This run uses the ASAP7 PDK with modified .lib files. The gates' delay, capacitance and power values were changed, so the results differ from those of the original ASAP7. The other PDK files (.lef, .gds, wire RC) are unchanged.

File: src/rtl/cla_wide_add_sequencer_pkg.sv
// Shared types and defaults for the wide add/subtract sequencer.
package cla_wide_add_sequencer_pkg;

   localparam int unsigned DEF_W       = 16;
   localparam int unsigned DEF_CHUNKS  = 4;
   localparam int unsigned DEF_ADD_LAT = 2;

   typedef enum logic [1:0] {
      S_IDLE  = 2'd0,
      S_ISSUE = 2'd1,
      S_WAIT  = 2'd2,
      S_DONE  = 2'd3
   } state_t;

   // Counter/index width for n distinct values, never below one bit.
   function automatic int unsigned idx_width(input int unsigned n);
      return (n > 1) ? $clog2(n) : 1;
   endfunction

endpackage

File: src/rtl/cla_wide_add_sequencer_if.sv
// Upstream request / downstream result handshake bundle of the sequencer.
interface cla_wide_add_sequencer_if #(
   parameter int unsigned W      = 16,
   parameter int unsigned CHUNKS = 4
) ();

   logic                  in_valid;
   logic                  in_ready;
   logic [W*CHUNKS-1:0]   op_a;
   logic [W*CHUNKS-1:0]   op_b;
   logic                  sub;
   logic                  out_valid;
   logic                  out_ready;
   logic [W*CHUNKS-1:0]   result;
   logic                  carry_out;
   logic                  overflow;

   modport master (
      output in_valid, op_a, op_b, sub, out_ready,
      input  in_ready, out_valid, result, carry_out, overflow
   );

   modport slave (
      input  in_valid, op_a, op_b, sub, out_ready,
      output in_ready, out_valid, result, carry_out, overflow
   );

endinterface

File: src/rtl/cla_wide_add_sequencer.sv
// Wide add/subtract built from an external registered W-bit adder: slices are
// issued LSB-first, the carry is chained, and one operation is in flight.
module cla_wide_add_sequencer
   import cla_wide_add_sequencer_pkg::*;
#(
   parameter int unsigned W       = DEF_W,
   parameter int unsigned CHUNKS  = DEF_CHUNKS,
   parameter int unsigned ADD_LAT = DEF_ADD_LAT
) (
   input  logic                     clk,
   input  logic                     rst,
   cla_wide_add_sequencer_if.slave  bus,
   output logic [W-1:0]             add_a,
   output logic [W-1:0]             add_b,
   output logic                     add_cin,
   input  logic [W-1:0]             add_sum,
   input  logic                     add_cout
);

   localparam int unsigned NW = W * CHUNKS;
   localparam int unsigned IW = idx_width(CHUNKS);
   localparam int unsigned CW = idx_width(ADD_LAT + 1);

   localparam logic [IW-1:0] LAST_IDX  = IW'(CHUNKS - 1);
   localparam logic [CW-1:0] LAST_WAIT = CW'(ADD_LAT - 1);

   state_t          state;
   logic [IW-1:0]   idx;
   logic [CW-1:0]   cnt;
   logic [NW-1:0]   a_q;
   logic [NW-1:0]   b_q;
   logic [NW-1:0]   result_q;
   logic            carry_out_q;
   logic            overflow_q;
   logic            in_ready_q;
   logic            out_valid_q;

   assign bus.in_ready  = in_ready_q;
   assign bus.out_valid = out_valid_q;
   assign bus.result    = result_q;
   assign bus.carry_out = carry_out_q;
   assign bus.overflow  = overflow_q;

   // Control FSM plus slice datapath; add_* are loaded on the edge entering
   // ISSUE so they are already valid during the ISSUE cycle and held in WAIT.
   always_ff @(posedge clk) begin
      if (rst) begin
         state       <= S_IDLE;
         idx         <= '0;
         cnt         <= '0;
         a_q         <= '0;
         b_q         <= '0;
         result_q    <= '0;
         carry_out_q <= 1'b0;
         overflow_q  <= 1'b0;
         in_ready_q  <= 1'b1;
         out_valid_q <= 1'b0;
         add_a       <= '0;
         add_b       <= '0;
         add_cin     <= 1'b0;
      end else begin
         case (state)
            S_IDLE: begin
               if (bus.in_valid) begin
                  a_q        <= bus.op_a;
                  b_q        <= bus.op_b ^ {NW{bus.sub}};
                  idx        <= '0;
                  cnt        <= '0;
                  add_a      <= bus.op_a[W-1:0];
                  add_b      <= bus.op_b[W-1:0] ^ {W{bus.sub}};
                  add_cin    <= bus.sub;
                  in_ready_q <= 1'b0;
                  state      <= S_ISSUE;
               end
            end
            S_ISSUE: begin
               cnt   <= '0;
               state <= S_WAIT;
            end
            S_WAIT: begin
               if (cnt == LAST_WAIT) begin
                  result_q[int'(idx)*W +: W] <= add_sum;
                  cnt <= '0;
                  if (idx == LAST_IDX) begin
                     carry_out_q <= add_cout;
                     overflow_q  <= (a_q[NW-1] == b_q[NW-1]) &&
                                    (add_sum[W-1] != a_q[NW-1]);
                     add_a       <= '0;
                     add_b       <= '0;
                     add_cin     <= 1'b0;
                     idx         <= '0;
                     out_valid_q <= 1'b1;
                     state       <= S_DONE;
                  end else begin
                     // The add_cin register doubles as the inter-slice carry latch.
                     idx     <= idx + IW'(1);
                     add_a   <= a_q[(int'(idx)+1)*W +: W];
                     add_b   <= b_q[(int'(idx)+1)*W +: W];
                     add_cin <= add_cout;
                     state   <= S_ISSUE;
                  end
               end else begin
                  cnt <= cnt + CW'(1);
               end
            end
            S_DONE: begin
               if (bus.out_ready) begin
                  out_valid_q <= 1'b0;
                  in_ready_q  <= 1'b1;
                  state       <= S_IDLE;
               end
            end
            default: begin
               out_valid_q <= 1'b0;
               in_ready_q  <= 1'b1;
               state       <= S_IDLE;
            end
         endcase
      end
   end

endmodule

File: src/flat_wrapper.sv
// flat-port wrapper written by rule: the top's interface ports become plain ports
module cla_wide_add_sequencer_flat import cla_wide_add_sequencer_pkg::*;
#(
   parameter int unsigned W       = DEF_W,
   parameter int unsigned CHUNKS  = DEF_CHUNKS,
   parameter int unsigned ADD_LAT = DEF_ADD_LAT
)
  (clk, rst, add_a, add_b, add_cin, add_sum, add_cout, bus_in_valid, bus_op_a, bus_op_b, bus_sub, bus_out_ready, bus_in_ready, bus_out_valid, bus_result, bus_carry_out, bus_overflow);
  cla_wide_add_sequencer_if #(.W(W), .CHUNKS(CHUNKS)) bus_i ();
  input  logic clk;
  input  logic rst;
  output logic [W-1:0] add_a;
  output logic [W-1:0] add_b;
  output logic add_cin;
  input  logic [W-1:0] add_sum;
  input  logic add_cout;
  input wire logic [$bits(bus_i.in_valid)-1:0] bus_in_valid;
  input wire logic [$bits(bus_i.op_a)-1:0] bus_op_a;
  input wire logic [$bits(bus_i.op_b)-1:0] bus_op_b;
  input wire logic [$bits(bus_i.sub)-1:0] bus_sub;
  input wire logic [$bits(bus_i.out_ready)-1:0] bus_out_ready;
  output wire logic [$bits(bus_i.in_ready)-1:0] bus_in_ready;
  output wire logic [$bits(bus_i.out_valid)-1:0] bus_out_valid;
  output wire logic [$bits(bus_i.result)-1:0] bus_result;
  output wire logic [$bits(bus_i.carry_out)-1:0] bus_carry_out;
  output wire logic [$bits(bus_i.overflow)-1:0] bus_overflow;
  assign bus_i.in_valid = bus_in_valid;
  assign bus_i.op_a = bus_op_a;
  assign bus_i.op_b = bus_op_b;
  assign bus_i.sub = bus_sub;
  assign bus_i.out_ready = bus_out_ready;
  assign bus_in_ready = bus_i.in_ready;
  assign bus_out_valid = bus_i.out_valid;
  assign bus_result = bus_i.result;
  assign bus_carry_out = bus_i.carry_out;
  assign bus_overflow = bus_i.overflow;
  cla_wide_add_sequencer #(.W(W), .CHUNKS(CHUNKS), .ADD_LAT(ADD_LAT)) u_core (.clk(clk), .rst(rst), .bus(bus_i), .add_a(add_a), .add_b(add_b), .add_cin(add_cin), .add_sum(add_sum), .add_cout(add_cout));
endmodule
File: config.mk
export PLATFORM = asap7
export DESIGN_NAME = cla_wide_add_sequencer_flat
export DESIGN_NICKNAME = d
export VERILOG_FILES = /design/src/rtl/cla_wide_add_sequencer_pkg.sv /design/src/rtl/cla_wide_add_sequencer_if.sv /design/src/rtl/cla_wide_add_sequencer.sv /design/src/flat_wrapper.sv
export SDC_FILE = /design/constraint.sdc
export NUM_CORES = 1
export LEC_CHECK = 0
export BUFFER_PORTS_ARGS = -buffer_cell BUFx2_ASAP7_75t_R
export CELL_PAD_IN_SITES_DETAIL_PLACEMENT = 1
export CELL_PAD_IN_SITES_GLOBAL_PLACEMENT = 2
export CORE_MARGIN = 1
export CORE_UTILIZATION = 38
export CORNER = TC
export DETAILED_ROUTE_END_ITERATION = 6
export PLACE_DENSITY = 0.85
export REMOVE_ABC_BUFFERS = 1
export SETUP_SLACK_MARGIN = 40.0
export SYNTH_ARGS = -nofsm -noshare
export SYNTH_HDL_FRONTEND = slang
export SYNTH_SLANG_ARGS = --single-unit
export TC_NLDM_LIB_FILES = /design/modified/asap7sc7p5t_AO_RVT_TT_nldm_211120.lib /design/modified/asap7sc7p5t_INVBUF_RVT_TT_nldm_220122.lib /design/modified/asap7sc7p5t_OA_RVT_TT_nldm_211120.lib /design/modified/asap7sc7p5t_SIMPLE_RVT_TT_nldm_211120.lib /design/modified/asap7sc7p5t_SEQ_RVT_TT_nldm_220123.lib
File: constraint.sdc
# times in ps, capacitances in fF
create_clock -name clk -period 690 [get_ports clk]
set_input_delay 103.5 -clock clk [delete_from_list [all_inputs] [get_ports clk]]
set_output_delay 103.5 -clock clk [all_outputs]
set_load 2 [all_outputs]
File: asap7_excerpts/config.mk
# From asap7/config.mk (excerpt)
# The design's config.mk overrides what is set with ?=.
export DONT_USE_CELLS          = *x1p*_ASAP7* *xp*_ASAP7*
export DONT_USE_CELLS          += SDF* ICG*
export IO_PLACER_H             ?= M4
export IO_PLACER_V             ?= M5
export MIN_ROUTING_LAYER       ?= M2
export MIN_CLK_ROUTING_LAYER   ?= M4
export MAX_ROUTING_LAYER       ?= M7
File: asap7_excerpts/tech.lef
# From asap7/lef/asap7_tech_1x_201209.lef (excerpt)
LAYER M1
  TYPE ROUTING ;
  DIRECTION VERTICAL ;
  PITCH 0.036 ;
  WIDTH 0.018 ;
END M1
LAYER M2
  TYPE ROUTING ;
  DIRECTION HORIZONTAL ;
  WIDTH 0.018 ;
  PITCH 0.045 0.036 ;
END M2
LAYER M3
  TYPE ROUTING ;
  DIRECTION VERTICAL ;
  PITCH 0.036 ;
  WIDTH 0.018 ;
END M3
LAYER M4
  TYPE ROUTING ;
  DIRECTION HORIZONTAL ;
  PITCH 0.048 ;
  WIDTH 0.024 ;
END M4
LAYER M5
  TYPE ROUTING ;
  DIRECTION VERTICAL ;
  PITCH 0.048 ;
  WIDTH 0.024 ;
END M5
LAYER M6
  TYPE ROUTING ;
  DIRECTION HORIZONTAL ;
  PITCH 0.064 ;
  WIDTH 0.032 ;
END M6
LAYER M7
  TYPE ROUTING ;
  DIRECTION VERTICAL ;
  PITCH 0.064 ;
  WIDTH 0.032 ;
  TYPE ROUTING ;
  DIRECTION VERTICAL ;
END M7
# From asap7/lef/asap7sc7p5t_28_R_1x_220121a.lef (excerpt)
SITE asap7sc7p5t
  CLASS CORE ;
  SIZE 0.054 BY 0.270 ;
END asap7sc7p5t
File: asap7_excerpts/setRC.tcl
# From asap7/setRC.tcl (excerpt)
# Resistance in kohm and capacitance in fF, per um of wire. Final timing uses extracted values instead.
set_layer_rc -layer M2 -resistance 4.62311E-02 -capacitance 1.84542E-01
set_layer_rc -layer M3 -resistance 3.63251E-02 -capacitance 1.53955E-01
set_layer_rc -layer M4 -resistance 2.03083E-02 -capacitance 1.89434E-01
set_layer_rc -layer M5 -resistance 1.93005E-02 -capacitance 1.71593E-01
set_layer_rc -layer M6 -resistance 1.18619E-02 -capacitance 1.76146E-01
set_layer_rc -layer M7 -resistance 1.25311E-02 -capacitance 1.47030E-01
set_wire_rc -signal -resistance 3.23151E-02 -capacitance 1.73323E-01
set_wire_rc -clock -resistance 5.13971E-02 -capacitance 1.44549E-01
File: asap7_excerpts/modified/cells.lib
/* modified .lib: these are not the original PDK's values */
/* An excerpt, not the whole library; the values are the modified ones that the flow read. It holds,
   for a selection of cell families, the type with the most total area after synthesis of the first
   run. Some cells of the worst setup path after synthesis of the first run are included. Delay
   tables are given for some arcs of that path, cut to the rows and columns near its slews and
   loads. Where several tables fit an arc's edges, the slowest sets its delay; tables that set no
   delay on this path are left out. Further tables are examples, with their first few index points
   only. Units and nominal conditions, the same in each file, are given once. Everything else is
   left out. */
/* /design/modified/asap7sc7p5t_AO_RVT_TT_nldm_211120.lib (modified) */
library (asap7sc7p5t_AO_RVT_TT_nldm_211120) {
  delay_model : table_lookup;
  capacitive_load_unit (1,ff);
  leakage_power_unit : "1pW";
  time_unit : "1ps";
  voltage_unit : "1V";
  nom_voltage : 0.7;
  lu_table_template (delay_template_7x7_x1) {
    variable_1 : input_net_transition;
    variable_2 : total_output_net_capacitance;
  }
  cell (AO21x1_ASAP7_75t_R) {
    area : 0.08748;
    leakage_power () {
      value : 81.2931;
    }
    pin (Y) {
      direction : output;
      function : "(A1 * A2) + (B)";
      timing () {
        related_pin : "A1";
        timing_sense : positive_unate;
        timing_type : combinational;
        cell_rise (delay_template_7x7_x1) {
          index_1 ("5, 10");
          index_2 ("0.72, 1.44, 2.88");
          values ( \
            "17.3334, 20.7354, 26.9174", \
            "18.4851, 21.8855, 28.0618" \
          );
        }
      }
    }
    pin (A1) {
      direction : input;
      capacitance : 0.517103;
      rise_capacitance : 0.517103;
      fall_capacitance : 0.509155;
    }
    pin (A2) {
      direction : input;
      capacitance : 0.530119;
      rise_capacitance : 0.530119;
      fall_capacitance : 0.529737;
    }
    pin (B) {
      direction : input;
      capacitance : 0.530785;
      rise_capacitance : 0.524994;
      fall_capacitance : 0.530785;
    }
  }
}
/* /design/modified/asap7sc7p5t_INVBUF_RVT_TT_nldm_220122.lib (modified) */
library (asap7sc7p5t_INVBUF_RVT_TT_nldm_211120) {
  lu_table_template (delay_template_7x7_x1) {
    variable_1 : input_net_transition;
    variable_2 : total_output_net_capacitance;
  }
  power_lut_template (power_template_7x7_x1) {
    variable_1 : input_transition_time;
    variable_2 : total_output_net_capacitance;
  }
  cell (BUFx2_ASAP7_75t_R) {
    area : 0.0729;
    leakage_power () {
      value : 72.3058;
    }
    pin (Y) {
      direction : output;
      function : "A";
      timing () {
        related_pin : "A";
        timing_sense : positive_unate;
        timing_type : combinational;
        cell_rise (delay_template_7x7_x1) {
          index_1 ("5, 10, 20, 40, 80");
          index_2 ("1.44, 2.88, 5.76, 11.52");
          values ( \
            "17.8247, 21.3145, 27.6032, 39.6426", \
            "19.6957, 23.1122, 29.5161, 41.4839", \
            "23.096, 26.5356, 32.7965, 44.7615", \
            "28.7343, 32.2816, 38.6078, 50.624", \
            "36.3745, 40.0275, 46.3996, 58.4803" \
          );
        }
      }
      internal_power () {
        related_pin : "A";
        rise_power (power_template_7x7_x1) {
          index_1 ("5, 10");
          index_2 ("1.44, 2.88, 5.76");
          values ( \
            "0.112965, 0.118368, 0.123246", \
            "0.110596, 0.11555, 0.121074" \
          );
        }
      }
    }
    pin (A) {
      direction : input;
      capacitance : 0.496879;
      rise_capacitance : 0.496879;
      fall_capacitance : 0.496834;
    }
  }
  cell (INVx1_ASAP7_75t_R) {
    area : 0.04374;
    leakage_power () {
      value : 37.3459;
    }
    pin (Y) {
      direction : output;
      function : "!A";
      timing () {
        related_pin : "A";
        timing_sense : negative_unate;
        timing_type : combinational;
        cell_rise (delay_template_7x7_x1) {
          index_1 ("5, 10, 20");
          index_2 ("0.72, 1.44");
          values ( \
            "8.63394, 12.3016", \
            "10.8742, 14.5199", \
            "14.4915, 19.0857" \
          );
        }
      }
    }
    pin (A) {
      direction : input;
      capacitance : 0.619928;
      rise_capacitance : 0.619928;
      fall_capacitance : 0.619647;
    }
  }
}
/* /design/modified/asap7sc7p5t_OA_RVT_TT_nldm_211120.lib (modified) */
library (asap7sc7p5t_OA_RVT_TT_nldm_211120) {
  lu_table_template (delay_template_7x7_x1) {
    variable_1 : input_net_transition;
    variable_2 : total_output_net_capacitance;
  }
  power_lut_template (power_template_7x7_x1) {
    variable_1 : input_transition_time;
    variable_2 : total_output_net_capacitance;
  }
  cell (OA211x2_ASAP7_75t_R) {
    area : 0.11664;
    leakage_power () {
      value : 96.6521;
    }
    pin (Y) {
      direction : output;
      function : "(A1 * B * C) + (A2 * B * C)";
      timing () {
        related_pin : "B";
        timing_sense : positive_unate;
        timing_type : combinational;
        when : "(A1 * !A2 * C)";
        cell_rise (delay_template_7x7_x1) {
          index_1 ("5, 10, 20, 40");
          index_2 ("1.44, 2.88, 5.76");
          values ( \
            "23.3872, 26.9944, 33.0136", \
            "24.4989, 28.1024, 34.1249", \
            "26.5797, 30.1815, 36.1981", \
            "30.6894, 34.2248, 40.2757" \
          );
        }
      }
      internal_power () {
        related_pin : "C";
        when : "(!A1 * A2 * B)";
        rise_power (power_template_7x7_x1) {
          index_1 ("5, 10");
          index_2 ("1.44, 2.88, 5.76");
          values ( \
            "0.14961, 0.154524, 0.160803", \
            "0.148043, 0.153068, 0.159778" \
          );
        }
      }
    }
    pin (A1) {
      direction : input;
      capacitance : 0.37095;
      rise_capacitance : 0.367173;
      fall_capacitance : 0.37095;
    }
    pin (A2) {
      direction : input;
      capacitance : 0.39285;
      rise_capacitance : 0.392655;
      fall_capacitance : 0.39285;
    }
    pin (B) {
      direction : input;
      capacitance : 0.299297;
      rise_capacitance : 0.299297;
      fall_capacitance : 0.294537;
    }
    pin (C) {
      direction : input;
      capacitance : 0.307385;
      rise_capacitance : 0.307385;
      fall_capacitance : 0.300851;
    }
  }
}
/* /design/modified/asap7sc7p5t_SIMPLE_RVT_TT_nldm_211120.lib (modified) */
library (asap7sc7p5t_SIMPLE_RVT_TT_nldm_211120) {
  lu_table_template (delay_template_7x7_x1) {
    variable_1 : input_net_transition;
    variable_2 : total_output_net_capacitance;
  }
  cell (AND4x1_ASAP7_75t_R) {
    area : 0.10206;
    leakage_power () {
      value : 83.8363;
    }
    pin (Y) {
      direction : output;
      function : "(A * B * C * D)";
      timing () {
        related_pin : "A";
        timing_sense : positive_unate;
        timing_type : combinational;
        cell_rise (delay_template_7x7_x1) {
          index_1 ("5, 10");
          index_2 ("0.72, 1.44, 2.88");
          values ( \
            "19.2838, 22.3043, 27.4155", \
            "20.1103, 23.1566, 28.2302" \
          );
        }
      }
    }
    pin (A) {
      direction : input;
      capacitance : 0.665974;
      rise_capacitance : 0.664679;
      fall_capacitance : 0.665974;
    }
    pin (B) {
      direction : input;
      capacitance : 0.618824;
      rise_capacitance : 0.618824;
      fall_capacitance : 0.606109;
    }
    pin (C) {
      direction : input;
      capacitance : 0.61522;
      rise_capacitance : 0.61522;
      fall_capacitance : 0.600421;
    }
    pin (D) {
      direction : input;
      capacitance : 0.635912;
      rise_capacitance : 0.635912;
      fall_capacitance : 0.621378;
    }
  }
  cell (NAND2x1_ASAP7_75t_R) {
    area : 0.08748;
    leakage_power () {
      value : 74.8131;
    }
    pin (Y) {
      direction : output;
      function : "(!A) + (!B)";
      timing () {
        related_pin : "B";
        timing_sense : negative_unate;
        timing_type : combinational;
        cell_rise (delay_template_7x7_x1) {
          index_1 ("5, 10");
          index_2 ("0.72, 1.44, 2.88");
          values ( \
            "9.68185, 13.205, 19.9457", \
            "11.6863, 15.1439, 21.8986" \
          );
        }
      }
    }
    pin (A) {
      direction : input;
      capacitance : 1.00999;
      rise_capacitance : 1.00999;
      fall_capacitance : 0.97305;
    }
    pin (B) {
      direction : input;
      capacitance : 1.01014;
      rise_capacitance : 1.00862;
      fall_capacitance : 1.01014;
    }
  }
  cell (NOR2x1_ASAP7_75t_R) {
    area : 0.08748;
    leakage_power () {
      value : 40.2108;
    }
    pin (Y) {
      direction : output;
      function : "(!A * !B)";
      timing () {
        related_pin : "A";
        timing_sense : negative_unate;
        timing_type : combinational;
        cell_rise (delay_template_7x7_x1) {
          index_1 ("5, 10");
          index_2 ("0.72, 1.44, 2.88");
          values ( \
            "9.49606, 12.3667, 18.0219", \
            "11.0345, 13.9278, 19.6124" \
          );
        }
      }
    }
    pin (A) {
      direction : input;
      capacitance : 0.89121;
      rise_capacitance : 0.857731;
      fall_capacitance : 0.89121;
    }
    pin (B) {
      direction : input;
      capacitance : 0.90529;
      rise_capacitance : 0.90529;
      fall_capacitance : 0.903092;
    }
  }
  cell (OR3x1_ASAP7_75t_R) {
    area : 0.08748;
    leakage_power () {
      value : 72.1141;
    }
    pin (Y) {
      direction : output;
      function : "(A) + (B) + (C)";
      timing () {
        related_pin : "A";
        timing_sense : positive_unate;
        timing_type : combinational;
        cell_rise (delay_template_7x7_x1) {
          index_1 ("5, 10");
          index_2 ("0.72, 1.44, 2.88");
          values ( \
            "11.8412, 14.5648, 19.7408", \
            "13.3326, 16.0511, 21.2352" \
          );
        }
      }
    }
    pin (A) {
      direction : input;
      capacitance : 0.680235;
      rise_capacitance : 0.680235;
      fall_capacitance : 0.677824;
    }
    pin (B) {
      direction : input;
      capacitance : 0.636021;
      rise_capacitance : 0.623004;
      fall_capacitance : 0.636021;
    }
    pin (C) {
      direction : input;
      capacitance : 0.63635;
      rise_capacitance : 0.622119;
      fall_capacitance : 0.63635;
    }
  }
  cell (XNOR2x2_ASAP7_75t_R) {
    area : 0.16038;
    pin (Y) {
      direction : output;
      function : "(A * B) + (!A * !B)";
      timing () {
        related_pin : "A";
        timing_sense : negative_unate;
        timing_type : combinational;
        when : "!B";
        cell_fall (delay_template_7x7_x1) {
          index_1 ("40, 80");
          index_2 ("1.44, 2.88");
          values ( \
            "39.3123, 42.6069", \
            "45.2499, 48.5321" \
          );
        }
      }
    }
    pin (A) {
      direction : input;
      capacitance : 1.00183;
      rise_capacitance : 0.997445;
      fall_capacitance : 1.00183;
    }
    pin (B) {
      direction : input;
      capacitance : 0.968558;
      rise_capacitance : 0.968558;
      fall_capacitance : 0.860843;
    }
  }
  cell (XOR2x2_ASAP7_75t_R) {
    area : 0.16038;
    leakage_power () {
      value : 208.187;
    }
    pin (Y) {
      direction : output;
      function : "(A * !B) + (!A * B)";
    }
    pin (A) {
      direction : input;
      capacitance : 0.948462;
      rise_capacitance : 0.864321;
      fall_capacitance : 0.948462;
    }
    pin (B) {
      direction : input;
      capacitance : 1.00119;
      rise_capacitance : 1.00119;
      fall_capacitance : 0.993267;
    }
  }
}
/* /design/modified/asap7sc7p5t_SEQ_RVT_TT_nldm_220123.lib (modified) */
library (asap7sc7p5t_SEQ_RVT_TT_nldm_220123) {
  lu_table_template (delay_template_7x7) {
    variable_1 : input_net_transition;
    variable_2 : total_output_net_capacitance;
  }
  power_lut_template (passive_power_template_7x1) {
    variable_1 : input_transition_time;
  }
  cell (DFFHQNx1_ASAP7_75t_R) {
    area : 0.2916;
    leakage_power () {
      value : 220.548;
    }
    pin (QN) {
      direction : output;
      function : "IQN";
      timing () {
        related_pin : "CLK";
        timing_sense : non_unate;
        timing_type : rising_edge;
        cell_rise (delay_template_7x7) {
          index_1 ("5, 10, 20");
          index_2 ("0.72, 1.44");
          values ( \
            "46.4167, 51.2409", \
            "48.1252, 52.9548", \
            "51.3509, 56.1819" \
          );
        }
      }
    }
    pin (CLK) {
      direction : input;
      capacitance : 0.550694;
      rise_capacitance : 0.550382;
      fall_capacitance : 0.550694;
      internal_power () {
        when : "(!D * !QN)";
        fall_power (passive_power_template_7x1) {
          index_1 ("5, 10");
          values ( \
            "0.344302, 0.342243" \
          );
        }
      }
    }
    pin (D) {
      direction : input;
      capacitance : 0.648234;
      rise_capacitance : 0.648234;
      fall_capacitance : 0.644619;
    }
    ff (IQN,IQNN) {
      clocked_on : "CLK";
      next_state : "!D";
    }
  }
}
The following results are with the modified .lib, not the original.
## Yosys cells after proc, flatten, opt, wreduce, memory -nomap -nowiden

Cells that the tools add are included.

- Flip-flop bits (word level): 235
- Input port bits: 150
- Output and inout bits: 101
- Word-level logic and storage cells: 79

- $add $sub $neg: 4
- Equality and inequality tests: 11
- Shift operators: 4
- Mux-type cells: 31
- Bitwise logic cells: 2
- Reduce and logical (&&, ||, !) cells: 14

Operators with widths:

| cell | count |
|---|---|
| $shiftx A64 B33 Y16 | 2 |
| $mux W16 | 6 |
| $bwmux W64 | 1 |
| $pmux W16 S2 | 2 |
| $shift A16 B34 Y64 const A | 1 |
| $shiftx A16 B34 Y64 | 1 |
| $xor A64 B64 Y64 | 1 |
| $neg A6 Y34 | 1 |
| $mux W2 | 8 |
| $xor A16 B16 Y16 | 1 |
| $reduce_and A3 Y1 | 4 |
| $mux W1 | 8 |
| $pmux W2 S4 | 1 |
| $eq A2 B2 Y1 const B | 3 |
| $pmux W1 S2 | 3 |
| $pmux W2 S3 | 1 |
| $reduce_and A2 Y1 | 3 |
| $reduce_bool A2 Y1 | 3 |
| $add A2 B1 Y2 const B | 2 |
| $eq A2 B1 Y1 const B | 2 |
| $ne A2 B1 Y1 const B | 2 |
| $ne A2 B2 Y1 const B | 2 |
| $pmux W2 S2 | 1 |
| $reduce_and A4 Y1 | 1 |
| 6 further kinds | 6 |

## Longest topological paths before layout

Gate-level depths: netlist of the first run.

- Depth in word-level cells: 5
- Depth in mapped cells: 8
- Mapped depth without buffers: 4

## Worst setup path after synthesis of the first run

No wires, ideal clock.

- Path kind: in2reg
- Start: input port bus_sub
- End: register u_core.b_q[56]
- Setup time: 15.8 ps
- Data arrival time: 270.8 ps
- Setup slack: 403.4 ps
- Stages on the path: 6
- Buffers on the path: 3
- Cell sequence: BUFx2 BUFx2 XNOR2x2 NAND2x1 OA211x2 BUFx2

- Longest elaborated chain between the ends: 1

RTL lines:

| what | line | text |
|---|---|---|
| start: declaration | flat_wrapper.sv:20 | `input wire logic [$bits(bus_i.sub)-1:0] bus_sub;` |
| $xor A64 B64 Y64 | cla_wide_add_sequencer.sv:66 | `b_q <= bus.op_b ^ {NW{bus.sub}};` |
| end signal: assignment | cla_wide_add_sequencer.sv:66 |  |
| end: declaration | cla_wide_add_sequencer.sv:31 | `logic [NW-1:0] b_q;` |

No other way between the ends.
A chain may end at the register's enable or synchronous reset.

## Final worst setup path of the first run

- Start: register u_core.state[1]
- End: register u_core.add_b[14]

- Longest elaborated chain between the ends: 3
- Elaborated cells on any way between the ends: 7

RTL lines:

| what | line | text |
|---|---|---|
| start: declaration | cla_wide_add_sequencer.sv:27 | `state_t state;` |
| start signal: assignment | cla_wide_add_sequencer.sv:48 | `state <= S_IDLE;` |
| start signal: assignment | cla_wide_add_sequencer.sv:73 | `state <= S_ISSUE;` |
| start signal: assignment | cla_wide_add_sequencer.sv:78 | `state <= S_WAIT;` |
| $eq A2 B2 Y1 or $logic_not A2 Y1 (tied branches) | cla_wide_add_sequencer.sv:62 | `case (state)` |
| $ne A2 B1 Y1 (no source line), or another cell as far along | -- |  |
| $reduce_and A3 Y1 (no source line) | -- |  |
| end signal: assignment | cla_wide_add_sequencer.sv:70 | `add_b <= bus.op_b[W-1:0] ^ {W{bus.sub}};` |
| end signal: assignment | cla_wide_add_sequencer.sv:98 | `add_b <= b_q[(int'(idx)+1)*W +: W];` |
| end: declaration | cla_wide_add_sequencer.sv:14 | `output logic [W-1:0] add_b,` |

Parallel ways exist; a longest one is shown, timed or not.

## Cells and area after synthesis of the first run, for the excerpt's cell types

Cells by type:

| cell type | count | area (µm²) |
|---|---|---|
| DFFHQNx1 | 203 | 59.195 |
| OA211x2 | 148 | 17.263 |
| BUFx2 | 201 | 14.653 |
| NAND2x1 | 100 | 8.748 |
| XOR2x2 | 48 | 7.698 |
| AO21x1 | 73 | 6.386 |
| INVx1 | 139 | 6.080 |
| OR3x1 | 48 | 4.199 |
| XNOR2x2 | 17 | 2.726 |
| AND4x1 | 17 | 1.735 |
| NOR2x1 | 5 | 0.437 |
| other types (20) | 244 | 27.906 |
| all cells | 1,243 | 157.027 |

## Cell delays on the worst setup path before layout of the first run

No wires, ideal clock.

- Path kind: in2reg
- Arrival at the input port: 103.5 ps

Arcs:

| cell type | timing arc | edges | input slew (ps) | load capacitance (fF) | cell delay (ps) |
|---|---|---|---|---|---|
| BUFx2 | A -> Y | rise -> rise | 0.0 | 8.00 | 30.4 |
| BUFx2 | A -> Y | rise -> rise | 40.1 | 9.58 | 46.6 |
| XNOR2x2 | A -> Y | rise -> fall | 47.5 | 1.01 | 39.4 |
| NAND2x1 | B -> Y | fall -> rise | 9.9 | 0.30 | 9.6 |
| OA211x2 | B -> Y | rise -> rise | 18.1 | 0.50 | 23.8 |
| BUFx2 | A -> Y | rise -> rise | 8.9 | 0.65 | 17.4 |

- Data arrival time: 270.8 ps
- Data required time: 674.2 ps
- Setup slack: 403.4 ps

The following results are with the modified .lib, not the original.
==> flow_metrics.env, run 1 <==
export IMPL_tritoncts="done"
export IMPL_regArea_um2=59.2
export IMPL_cts_buffers=29
export IMPL_gr_usage_m3_pct=16.5
export IMPL_synth_area_leaders="DFFHQNx1 38%, OA211x2 11%, BUFx2 9.3%, NAND2x1 5.6%, XOR2x2 4.9%"
export IMPL_switching_share_pct=35.1
export IMPL_endpoint_kind="register"
export IMPL_cts_buffer_depth=3
export IMPL_hold_buffers=0
export IMPL_post_synth_top_area_cell="DFFHQNx1"
export IMPL_num_nets_final=1415
export IMPL_wl_per_cell_um=2.60
export IMPL_cts_resized_gates=0
export IMPL_grt_busiest_layer="M2"
export IMPL_status="complete, no violations"
export IMPL_nFillCells=2494
export IMPL_synth_top_area_share_pct=37.7
export IMPL_syn_area_per_cell_um2=0.126
export IMPL_fin_worst_skew_ps=7.29
export IMPL_yosys_warnings=1
export IMPL_fin_hold_ws_ps=26.1
export IMPL_ios=251
export IMPL_vias=10700
export IMPL_cts_clk_slew_worst_paths_ps=17
export IMPL_num_rows=74
export IMPL_antenna_left=0
export IMPL_fmax_ghz=2.14
export IMPL_die_x_um=22.3
export IMPL_io_buffer_count=250
export IMPL_setup_tns_ps=0
export IMPL_overflow=0
export IMPL_worstMarginPinSlew_ps=289
export IMPL_start_util_pct=38.8
export IMPL_critical_path_slowest_cell="NAND2x1"
export IMPL_crit_buf_inv=1
export IMPL_synth_seq_cells=203
export IMPL_path_cells="INVx2 > NAND2x1 > AO222x2 > OA211x2"
export IMPL_power_density_mw_per_mm2=3870
export IMPL_clockPowerShare_pct=41.1
export IMPL_p_seq_share_pct=37.8
export IMPL_multi_input_area_um2=69.9
export IMPL_clockRootBuffer="BUFx4"
export IMPL_cap_violations=0
export IMPL_crit_path_start_kind="register"
export IMPL_clock_latency_ps=104
export IMPL_vias_per_cell=7.45
export IMPL_drtIter0Drc=302
export IMPL_hold_class="input port to register"
export IMPL_r2r_slack_ps=223
export IMPL_timing_rr_end="u_core.add_b[14]"
export IMPL_grt_max_degree=106
export IMPL_max_stage_delay_ps=170
export IMPL_drt_first_pass_iters=3
export IMPL_period_share_pct=67.7
export IMPL_worst_path_dominant_cell_family="simple AND/OR/NAND/NOR gates"
export IMPL_grt_pass1_wl_um=5660
export IMPL_dpl_hpwl_um=2560
export IMPL_r2r_start="u_core.state[1]"
export IMPL_final_setup_viol_count=0
export IMPL_cts_setup_buffers=0
export IMPL_pwr_share_comb_pct=21.1
export IMPL_die_y_um=22.3
export IMPL_synth_top_flop_cell="DFFHQNx1"
export IMPL_wirelength_um=3730
export IMPL_num_antenna_cells=0
export IMPL_rsz0062_at_grt="false"
export IMPL_drive_above_1_share_pct=45.9
export IMPL_slew_headroom_pct=9.71
export IMPL_synthArstFlopShare_pct=0
export IMPL_worstHoldPathCells=2
export IMPL_crit_required_ps=778
export IMPL_cts_htree_levels=1
export IMPL_stdcell_count=1432
export IMPL_p_int_uw=418
export IMPL_vdd_ir_drop_max_v=0.00110
export IMPL_min_from="bus_op_a[43]"
export IMPL_m4_usage_pct=3.18
export IMPL_drcViolationCount=0
export IMPL_grt_total_usage_pct=8.80
export IMPL_fin_crit_ps=467
export IMPL_leakagePower_uw=0.110
export IMPL_fp_coreArea_um2=405
export IMPL_synthesis_area_um2=157
export IMPL_dieArea_um2=499
export IMPL_finalHoldViolCount=0
export IMPL_cp_max_fo=32
export IMPL_place_gp_congestion=0.549
export IMPL_p_switching_uw=226
export IMPL_area_growth_pct=5.82
export IMPL_yosysUniqueCellTypes=31
export IMPL_crit_type="register to register"
export IMPL_arrival_ps=555
export IMPL_synth_seq_area_share_pct=37.7
export IMPL_slew_viol_final=0
export IMPL_placedCellCount=1382
export IMPL_grt_pass1_vias=10200
export IMPL_grtUsagem2_pct=21.1
export IMPL_syn_inst=1243
export IMPL_min_delay_worst_endpoint="u_core.a_q[43]"
export IMPL_cts_num_sinks=203
export IMPL_reg2reg_depth=4
## cell usage in the layout (no fill, tap or decap), drive strengths merged
cell / instances
OR3: 48
OR5: 2
AO221: 17
AO21: 73
AND2: 4
AO222: 15
NOR2: 5
AOI21: 5
AND4: 18
OA21: 2
NAND2: 103
AO31: 1
OR2: 34
AND3: 4
AOI221: 2
DFFHQN: 203
OA211: 148
BUF: 308
INV: 144
OAI21: 64
XNOR2: 17
XOR2: 48
AO32: 16
AND5: 3
## sequential cells by signal, summed over array words and instances (netlist names)
register	flops
u_core.a_q	48
u_core.add_a	16
u_core.add_b	16
u_core.add_cin	1
u_core.b_q	48
u_core.bus.carry_out	1
u_core.bus.in_ready	1
u_core.bus.out_valid	1
u_core.bus.overflow	1
u_core.bus.result	64
u_core.cnt	2
u_core.idx	2
u_core.state	2
## through the flow
| stage | worst slack, ps | total power [uW] | utilization [%] | cell area, um2 |
|---|---|---|---|---|
| after CTS | 224 | 648 | 41.1 | 166 |
| after global routing | 206 | 670 | 41.1 | 166 |
| final | 223 | 644 | 41.1 | 166 |
| after floorplan | 80.8 | 349 | - | 135 |
| after global placement | 228 | 385 | 39.3 | 159 |
| after detailed placement | 224 | 386 | 39.3 | 159 |
## routing by layer
metal | up-vias | wire [um]
M1 | 4089 | -
M2 | 5812 | 1520
M3 | 629 | 1660
M4 | 137 | 383
M5 | 0 | 155
M6 | 0 | 0
M7 | - | 0
## Yosys cell counts, types with 4 or more instances
| cell type | instances |
|---|---|
| DFFHQNx1 | 203 |
| BUFx2 | 201 |
| OA211x2 | 148 |
| INVx1 | 139 |
| NAND2x1 | 100 |
| AO21x1 | 73 |
| OAI21x1 | 64 |
| BUFx3 | 58 |
| OR3x1 | 48 |
| XOR2x2 | 48 |
| OR2x2 | 34 |
| AND4x1 | 17 |
| AO221x1 | 17 |
| XNOR2x2 | 17 |
| AO32x1 | 16 |
| AO222x2 | 15 |
| BUFx6f | 6 |
| AOI21x1 | 5 |
| NOR2x1 | 5 |
| AND3x1 | 4 |
| BUFx12f | 4 |
## final cells by class
cell class | count | area share (%)
inverter | 142 | 3.79
sequential | 203 | 35.6
multi-input combinational | 629 | 42.1
timing repair buffer | 260 | 11.6
clock buffer | 48 | 4.24
clock inverter | 2 | 0.0877
tap | 148 | 2.60
## cell families after synthesis
| family | synth area share [%] |
|---|---|
| DFF | 37.7 |
| AOI/OAI and AO/OA | 25.2 |
| buffers and inverters | 17.8 |
| and+or+nand+nor | 12.7 |
| xor gates and xnor gates | 6.64 |
## power by group through the flow
stage / registers (uW) / clock network (uW) / logic, uW
after floorplan: 250 / 0 / 99.0
after global placement: 250 / 0 / 135
after detailed placement: 250 / 0 / 136
after CTS: 243 / 268 / 137
after global routing: 244 / 282 / 144
final: 243 / 265 / 136
## worst max path at each step
stage | cells after the start | slack [ps] | endpoint | startpoint
2_1_floorplan | 3 | 81 | u_core.add_a[0] | rst
3_3_place_gp | 4 | 228 | u_core.bus.overflow | u_core.state[1]
3_5_place_dp | 4 | 224 | u_core.bus.overflow | u_core.state[1]
4_1_cts | 4 | 224 | u_core.bus.overflow | u_core.state[1]
5_1_grt | 4 | 206 | u_core.add_b[10] | u_core.state[1]
6_report | 4 | 223 | u_core.add_b[14] | u_core.state[1]
No activity file was read; power rests on OpenSTA's default activity.
==> run 2: changes to the inputs <==
Settings changed: CORE_UTILIZATION 38 to 36, PLACE_DENSITY 0.85 to 0.81.
Clock period 690 ps to 430 ps, I/O delays scaled along.
The following results are with the modified .lib, not the original.
==> run 2 against run 1 <==
Hold slack worse by 17 ps. Critical path depth stayed put. Clock power is 60% higher. Maximum frequency is 43% higher. Sequential share of layout area is 1.7 points lower. Flip-flop and latch count stayed put. Core utilization is 0.75 points lower. Routed wire length is 8.6% higher.
==> flow_metrics.env, run 2 (synthesis results as in run 1) <==
export IMPL_status="complete, no violations"
export IMPL_final_setup_viol_count=0
export IMPL_fin_hold_ws_ps=8.74
export IMPL_tritoncts="done"
export IMPL_vdd_ir_drop_max_v=0.00225
export IMPL_overflow=0
export IMPL_final_common_cell="BUFx2"
export IMPL_clock_latency_ps=103
export IMPL_cts_buffers=29
export IMPL_nFillCells=2636
export IMPL_wirelength_um=4050
export IMPL_num_nets_final=1523
export IMPL_grt_pass1_wl_um=5890
export IMPL_leakagePower_uw=0.115
export IMPL_dieArea_um2=524
export IMPL_rsz0062_at_grt="false"
export IMPL_vias_per_cell=7.29
export IMPL_design_area_um2=175
export IMPL_layout_common_cells="344 x BUFx2, 201 x DFFHQNx1, 148 x OA211x2"
export IMPL_fin_worst_skew_ps=6.64
export IMPL_fmax_ghz=3.06
export IMPL_slew_headroom_pct=48.2
export IMPL_cts_buffer_depth=3
export IMPL_largest_register_ffs=64
export IMPL_power_density_mw_per_mm2=5990
export IMPL_drive_above_1_share_pct=50.1
export IMPL_crit_type="register to register"
export IMPL_die_x_um=22.9
export IMPL_cts_num_sinks=203
export IMPL_clockRootBuffer="BUFx4"
export IMPL_grt_total_usage_pct=8.73
export IMPL_start_util_pct=36.2
export IMPL_fp_coreArea_um2=433
export IMPL_crit_path_start_kind="register"
export IMPL_cts_resized_gates=0
export IMPL_place_gp_congestion=0.535
export IMPL_place_area_um2=161
export IMPL_drt_first_pass_iters=4
export IMPL_slew_viol_final=0
export IMPL_fin_crit_ps=326
export IMPL_ios=251
export IMPL_drtIter0Drc=298
export IMPL_antenna_left=0
export IMPL_num_rows=77
export IMPL_vias=11300
export IMPL_arrival_ps=416
export IMPL_grt_pass1_vias=10500
export IMPL_die_y_um=22.9
export IMPL_wl_per_cell_um=2.62
export IMPL_finalHoldViolCount=0
export IMPL_period_share_pct=75.9
export IMPL_drcViolationCount=0
export IMPL_worstMarginPinSlew_ps=166
export IMPL_cts_htree_levels=1
export IMPL_fin_util_pct=40.3
export IMPL_endpoint_kind="register"
export IMPL_hold_class="input port to register"
export IMPL_num_antenna_cells=0
export IMPL_io_buffer_count=250
export IMPL_grt_max_degree=66
export IMPL_cap_violations=0
export IMPL_cts_clk_slew_worst_paths_ps=16
export IMPL_crit_required_ps=520
export IMPL_area_growth_pct=11.3
export IMPL_cp_max_fo=20
export IMPL_dpl_hpwl_um=2640
run 2: cell count changes in the layout (fill, tap and decap cells not counted), sizes merged:
cell and delta:
BUF +109, INV -1
run 2: final timing paths:
check                                            end  slack [ps]            startpoint  cells past startpoint
worst max-delay path             u_core.bus.overflow         104         u_core.cnt[0]                      4
worst min-delay path                  u_core.a_q[51]           9          bus_op_a[51]                      3
worst max register to register   u_core.bus.overflow         104         u_core.cnt[0]                      4
worst min register to register  u_core.bus.out_valid          55  u_core.bus.out_valid                      1
run 2: repair_timing:
item / 4_1_cts / 5_1_grt
endpoints found under the hold margin: 99 / 43
setup buffers: 0 / 0
hold buffers: 51 / 43
run 2: critical path, cell delays in order, from the launching register on:
cell      delay (ps)
DFFHQNx1          67
INVx1             35
AND4x1            56
NAND2x1          107
OA211x2           46
run 2: final cells by class:
cell class | count | area (um2) | share of cell area (%)
sequential | 203 | 59.2 | 33.9
tap | 154 | 4.49 | 2.57
inverter | 142 | 6.30 | 3.60
clock inverter | 1 | 0.0729 | 0.0417
timing repair buffer | 368 | 27.6 | 15.8
multi-input combinational | 629 | 69.9 | 40.0
clock buffer | 49 | 7.07 | 4.05
run 2: per-stage QoR:
step	TNS, ps	total power, uW	worst slack [ps]	instances
finish	0	1050	104	1546
global route	0	1090	88.1	1546
CTS	0	1050	99.6	1503
detailed placement	0	623	91.2	1402
global placement	0	621	93.9	1402
floorplan	-24157	560	-144	974
run 2: power by group:
part           switching [uW]  internal (uW)
sequential               21.0            369
clock                     227            198
combinational             121            111
total                     369            678
run 2: routing by layer:
metal	routed length [um]	global-route usage, %	up-vias
M1	-	-	4305
M2	1690	20.8	6202
M3	1860	16.7	608
M4	354	3.21	150
M5	147	1.96	0
M6	0	0	0
M7	0	0	-
==> run 3: changes to the inputs <==
Settings changed: CORE_UTILIZATION 36 to 32, PLACE_DENSITY 0.81 to 0.76.
Clock period 430 ps to 280 ps, I/O delays scaled along.
The following results are with the modified .lib, not the original.
==> run 3 against run 2 <==
Final cell count up 2.8%. Total power up 54%. Die area up 11%. Count of clock-buffer cells in the layout down 30. Worst setup slack worse by 75 ps. Flip-flop and latch count unchanged. Routed wire length up 6.1%. Sequential share of layout area down 1.4 points. Global-route usage down 0.45 points. Hold slack worse by 3.6 ps. Largest power group unchanged.
==> flow_metrics.env, run 3 (synthesis results as in run 1) <==
export IMPL_path_cells="INVx3 > BUFx6f > AO31x2 > BUFx12f > AND4x1 > AO32x1"
export IMPL_vias_per_cell=7.31
export IMPL_wl_m2_um=1790
export IMPL_clockRootBuffer="BUFx8"
export IMPL_crit_buf_inv=3
export IMPL_status="complete, no violations"
export IMPL_place_gp_congestion=0.529
export IMPL_drtIter0Drc=303
export IMPL_crit_required_ps=351
export IMPL_die_x_um=24.2
export IMPL_ios=251
export IMPL_grt_total_usage_pct=8.28
export IMPL_num_rows=81
export IMPL_startpoint="u_core.state[1]"
export IMPL_grt_pass1_vias=10900
export IMPL_rsz0062_at_grt="true"
export IMPL_fin_worst_skew_ps=7.58
export IMPL_r2r_start="u_core.state[1]"
export IMPL_cap_violations=0
export IMPL_slew_viol_final=0
export IMPL_final_setup_viol_count=0
export IMPL_largest_register_ffs=64
export IMPL_wl_m4_um=368
export IMPL_fin_util_pct=37.7
export IMPL_num_nets_final=1570
export IMPL_die_y_um=24.2
export IMPL_power_density_mw_per_mm2=8840
export IMPL_nFillCells=2860
export IMPL_cts_htree_levels=1
export IMPL_area_growth_pct=16.0
export IMPL_fp_coreArea_um2=483
export IMPL_fmax_ghz=3.98
export IMPL_cts_clk_slew_worst_paths_ps=17
export IMPL_crit_type="register to register"
export IMPL_vias=11600
export IMPL_arrival_ps=322
export IMPL_dpl_hpwl_um=2870
export IMPL_drcViolationCount=0
export IMPL_cts_buffer_depth=3
export IMPL_leakagePower_uw=0.123
export IMPL_period_share_pct=89.7
export IMPL_layout_common_cells="352 x BUFx2, 200 x DFFHQNx1, 148 x OA211x2"
export IMPL_overflow=0
export IMPL_io_buffer_count=250
export IMPL_drt_first_pass_iters=6
export IMPL_cts_num_sinks=203
export IMPL_dr_wl_m3_um=2000
export IMPL_dieArea_um2=583
export IMPL_fin_crit_ps=251
export IMPL_min_from="bus_op_a[50]"
export IMPL_worst_path_dominant_cell_family="buffers and inverters"
export IMPL_cts_buffers=15
export IMPL_grt_pass1_wl_um=6150
export IMPL_worstMarginPinSlew_ps=94.3
export IMPL_highest_layer="M5"
export IMPL_dp_slack_ps=9.69
export IMPL_hold_class="input port to register"
export IMPL_drive_above_1_share_pct=52.1
export IMPL_crit_path_start_kind="register"
export IMPL_grt_max_degree=57
export IMPL_wl_per_cell_um=2.70
export IMPL_slew_headroom_pct=70.5
export IMPL_start_util_pct=32.5
export IMPL_max_stage_delay_ps=67
export IMPL_clock_latency_ps=85
export IMPL_final_common_cell="BUFx2"
export IMPL_wirelength_um=4290
export IMPL_antenna_left=0
export IMPL_num_antenna_cells=0
export IMPL_layout_setup_ws_ps=28.9
export IMPL_vdd_ir_drop_max_v=0.00508
export IMPL_critical_path_slowest_cell="DFFHQNx1"
export IMPL_endpoint_kind="register"
export IMPL_finalHoldViolCount=0
export IMPL_cp_max_fo=22
export IMPL_tritoncts="done"
-- run 3: cell types whose count changed in the layout (fill, tap and decap cells not counted), moves of 3 or more --
cell,delta
BUFx16f,+14
INVx3,+4
BUFx3,+4
BUFx6f,+17
BUFx8,-20
NAND2x2,+8
BUFx2,+8
INVx1,-3
BUFx4f,+3
NAND2x1,-7
BUFx12f,+3
-- run 3: stage by stage --
step | instance area [um2] | power [uW] | hold WS, ps | instances | TNS [ps]
3_3_place_gp | 164 | 960 | 52.8 | 1436 | 0
3_5_place_dp | 164 | 963 | 53.4 | 1436 | 0
6_report | 182 | 1610 | 5.18 | 1590 | 0
4_1_cts | 178 | 1600 | 0.0335 | 1558 | 0
5_1_grt | 182 | 1670 | 0.154 | 1590 | 0
2_1_floorplan | 135 | 860 | 37.2 | 974 | -51384
-- run 3: power breakdown --
part	total [uW]	switching, uW	leakage, uW	internal, uW
Clock	618	357	0.00469	261
Combinational	394	201	0.0748	194
Sequential	597	32.1	0.0437	565
-- run 3: worst paths after layout --
check / end / slack (ps) / cells after the start
min: u_core.a_q[50] / 5 / 3
max: u_core.add_a[7] / 29 / 6
max reg2reg: u_core.add_a[7] / 29 / 6
min reg2reg: u_core.bus.out_valid / 53 / 1
-- run 3: repair_timing --
item,in CTS,in global routing
pin swaps,16,17
setup endpoints to repair,158,139
setup buffers,11,3
cloned,5,7
hold buffers,81,22
resized for setup,28,29
hold endpoints to repair,109,22
-- run 3: final cells by class --
class                           instances  area (um2)  share of cell area [%]
Clock buffer                           19        5.19                    2.85
Sequential cell                       203        59.2                    32.5
Tap cell                              162        4.72                    2.59
Inverter                              142        6.36                    3.49
Clock inverter                          6       0.496                   0.272
Timing Repair Buffer                  426        35.3                    19.4
Multi-Input combinational cell        632        70.9                    38.9
-- run 3: worst register-to-register path: cells and delay by family, from the launching register on --
kind	cells	stage delay (ps)
AND/OR/NAND/NOR	1	33
AO/OA/AOI/OAI	2	58
flip-flops	1	67
buffers and inverters	3	78
-- run 3: metal layers --
layer,up-vias,track usage [%]
M5,0,1.80
M7,-,0
M4,121,2.91
M6,0,0
M3,664,16.0
M2,6441,19.8
M1,4393,-
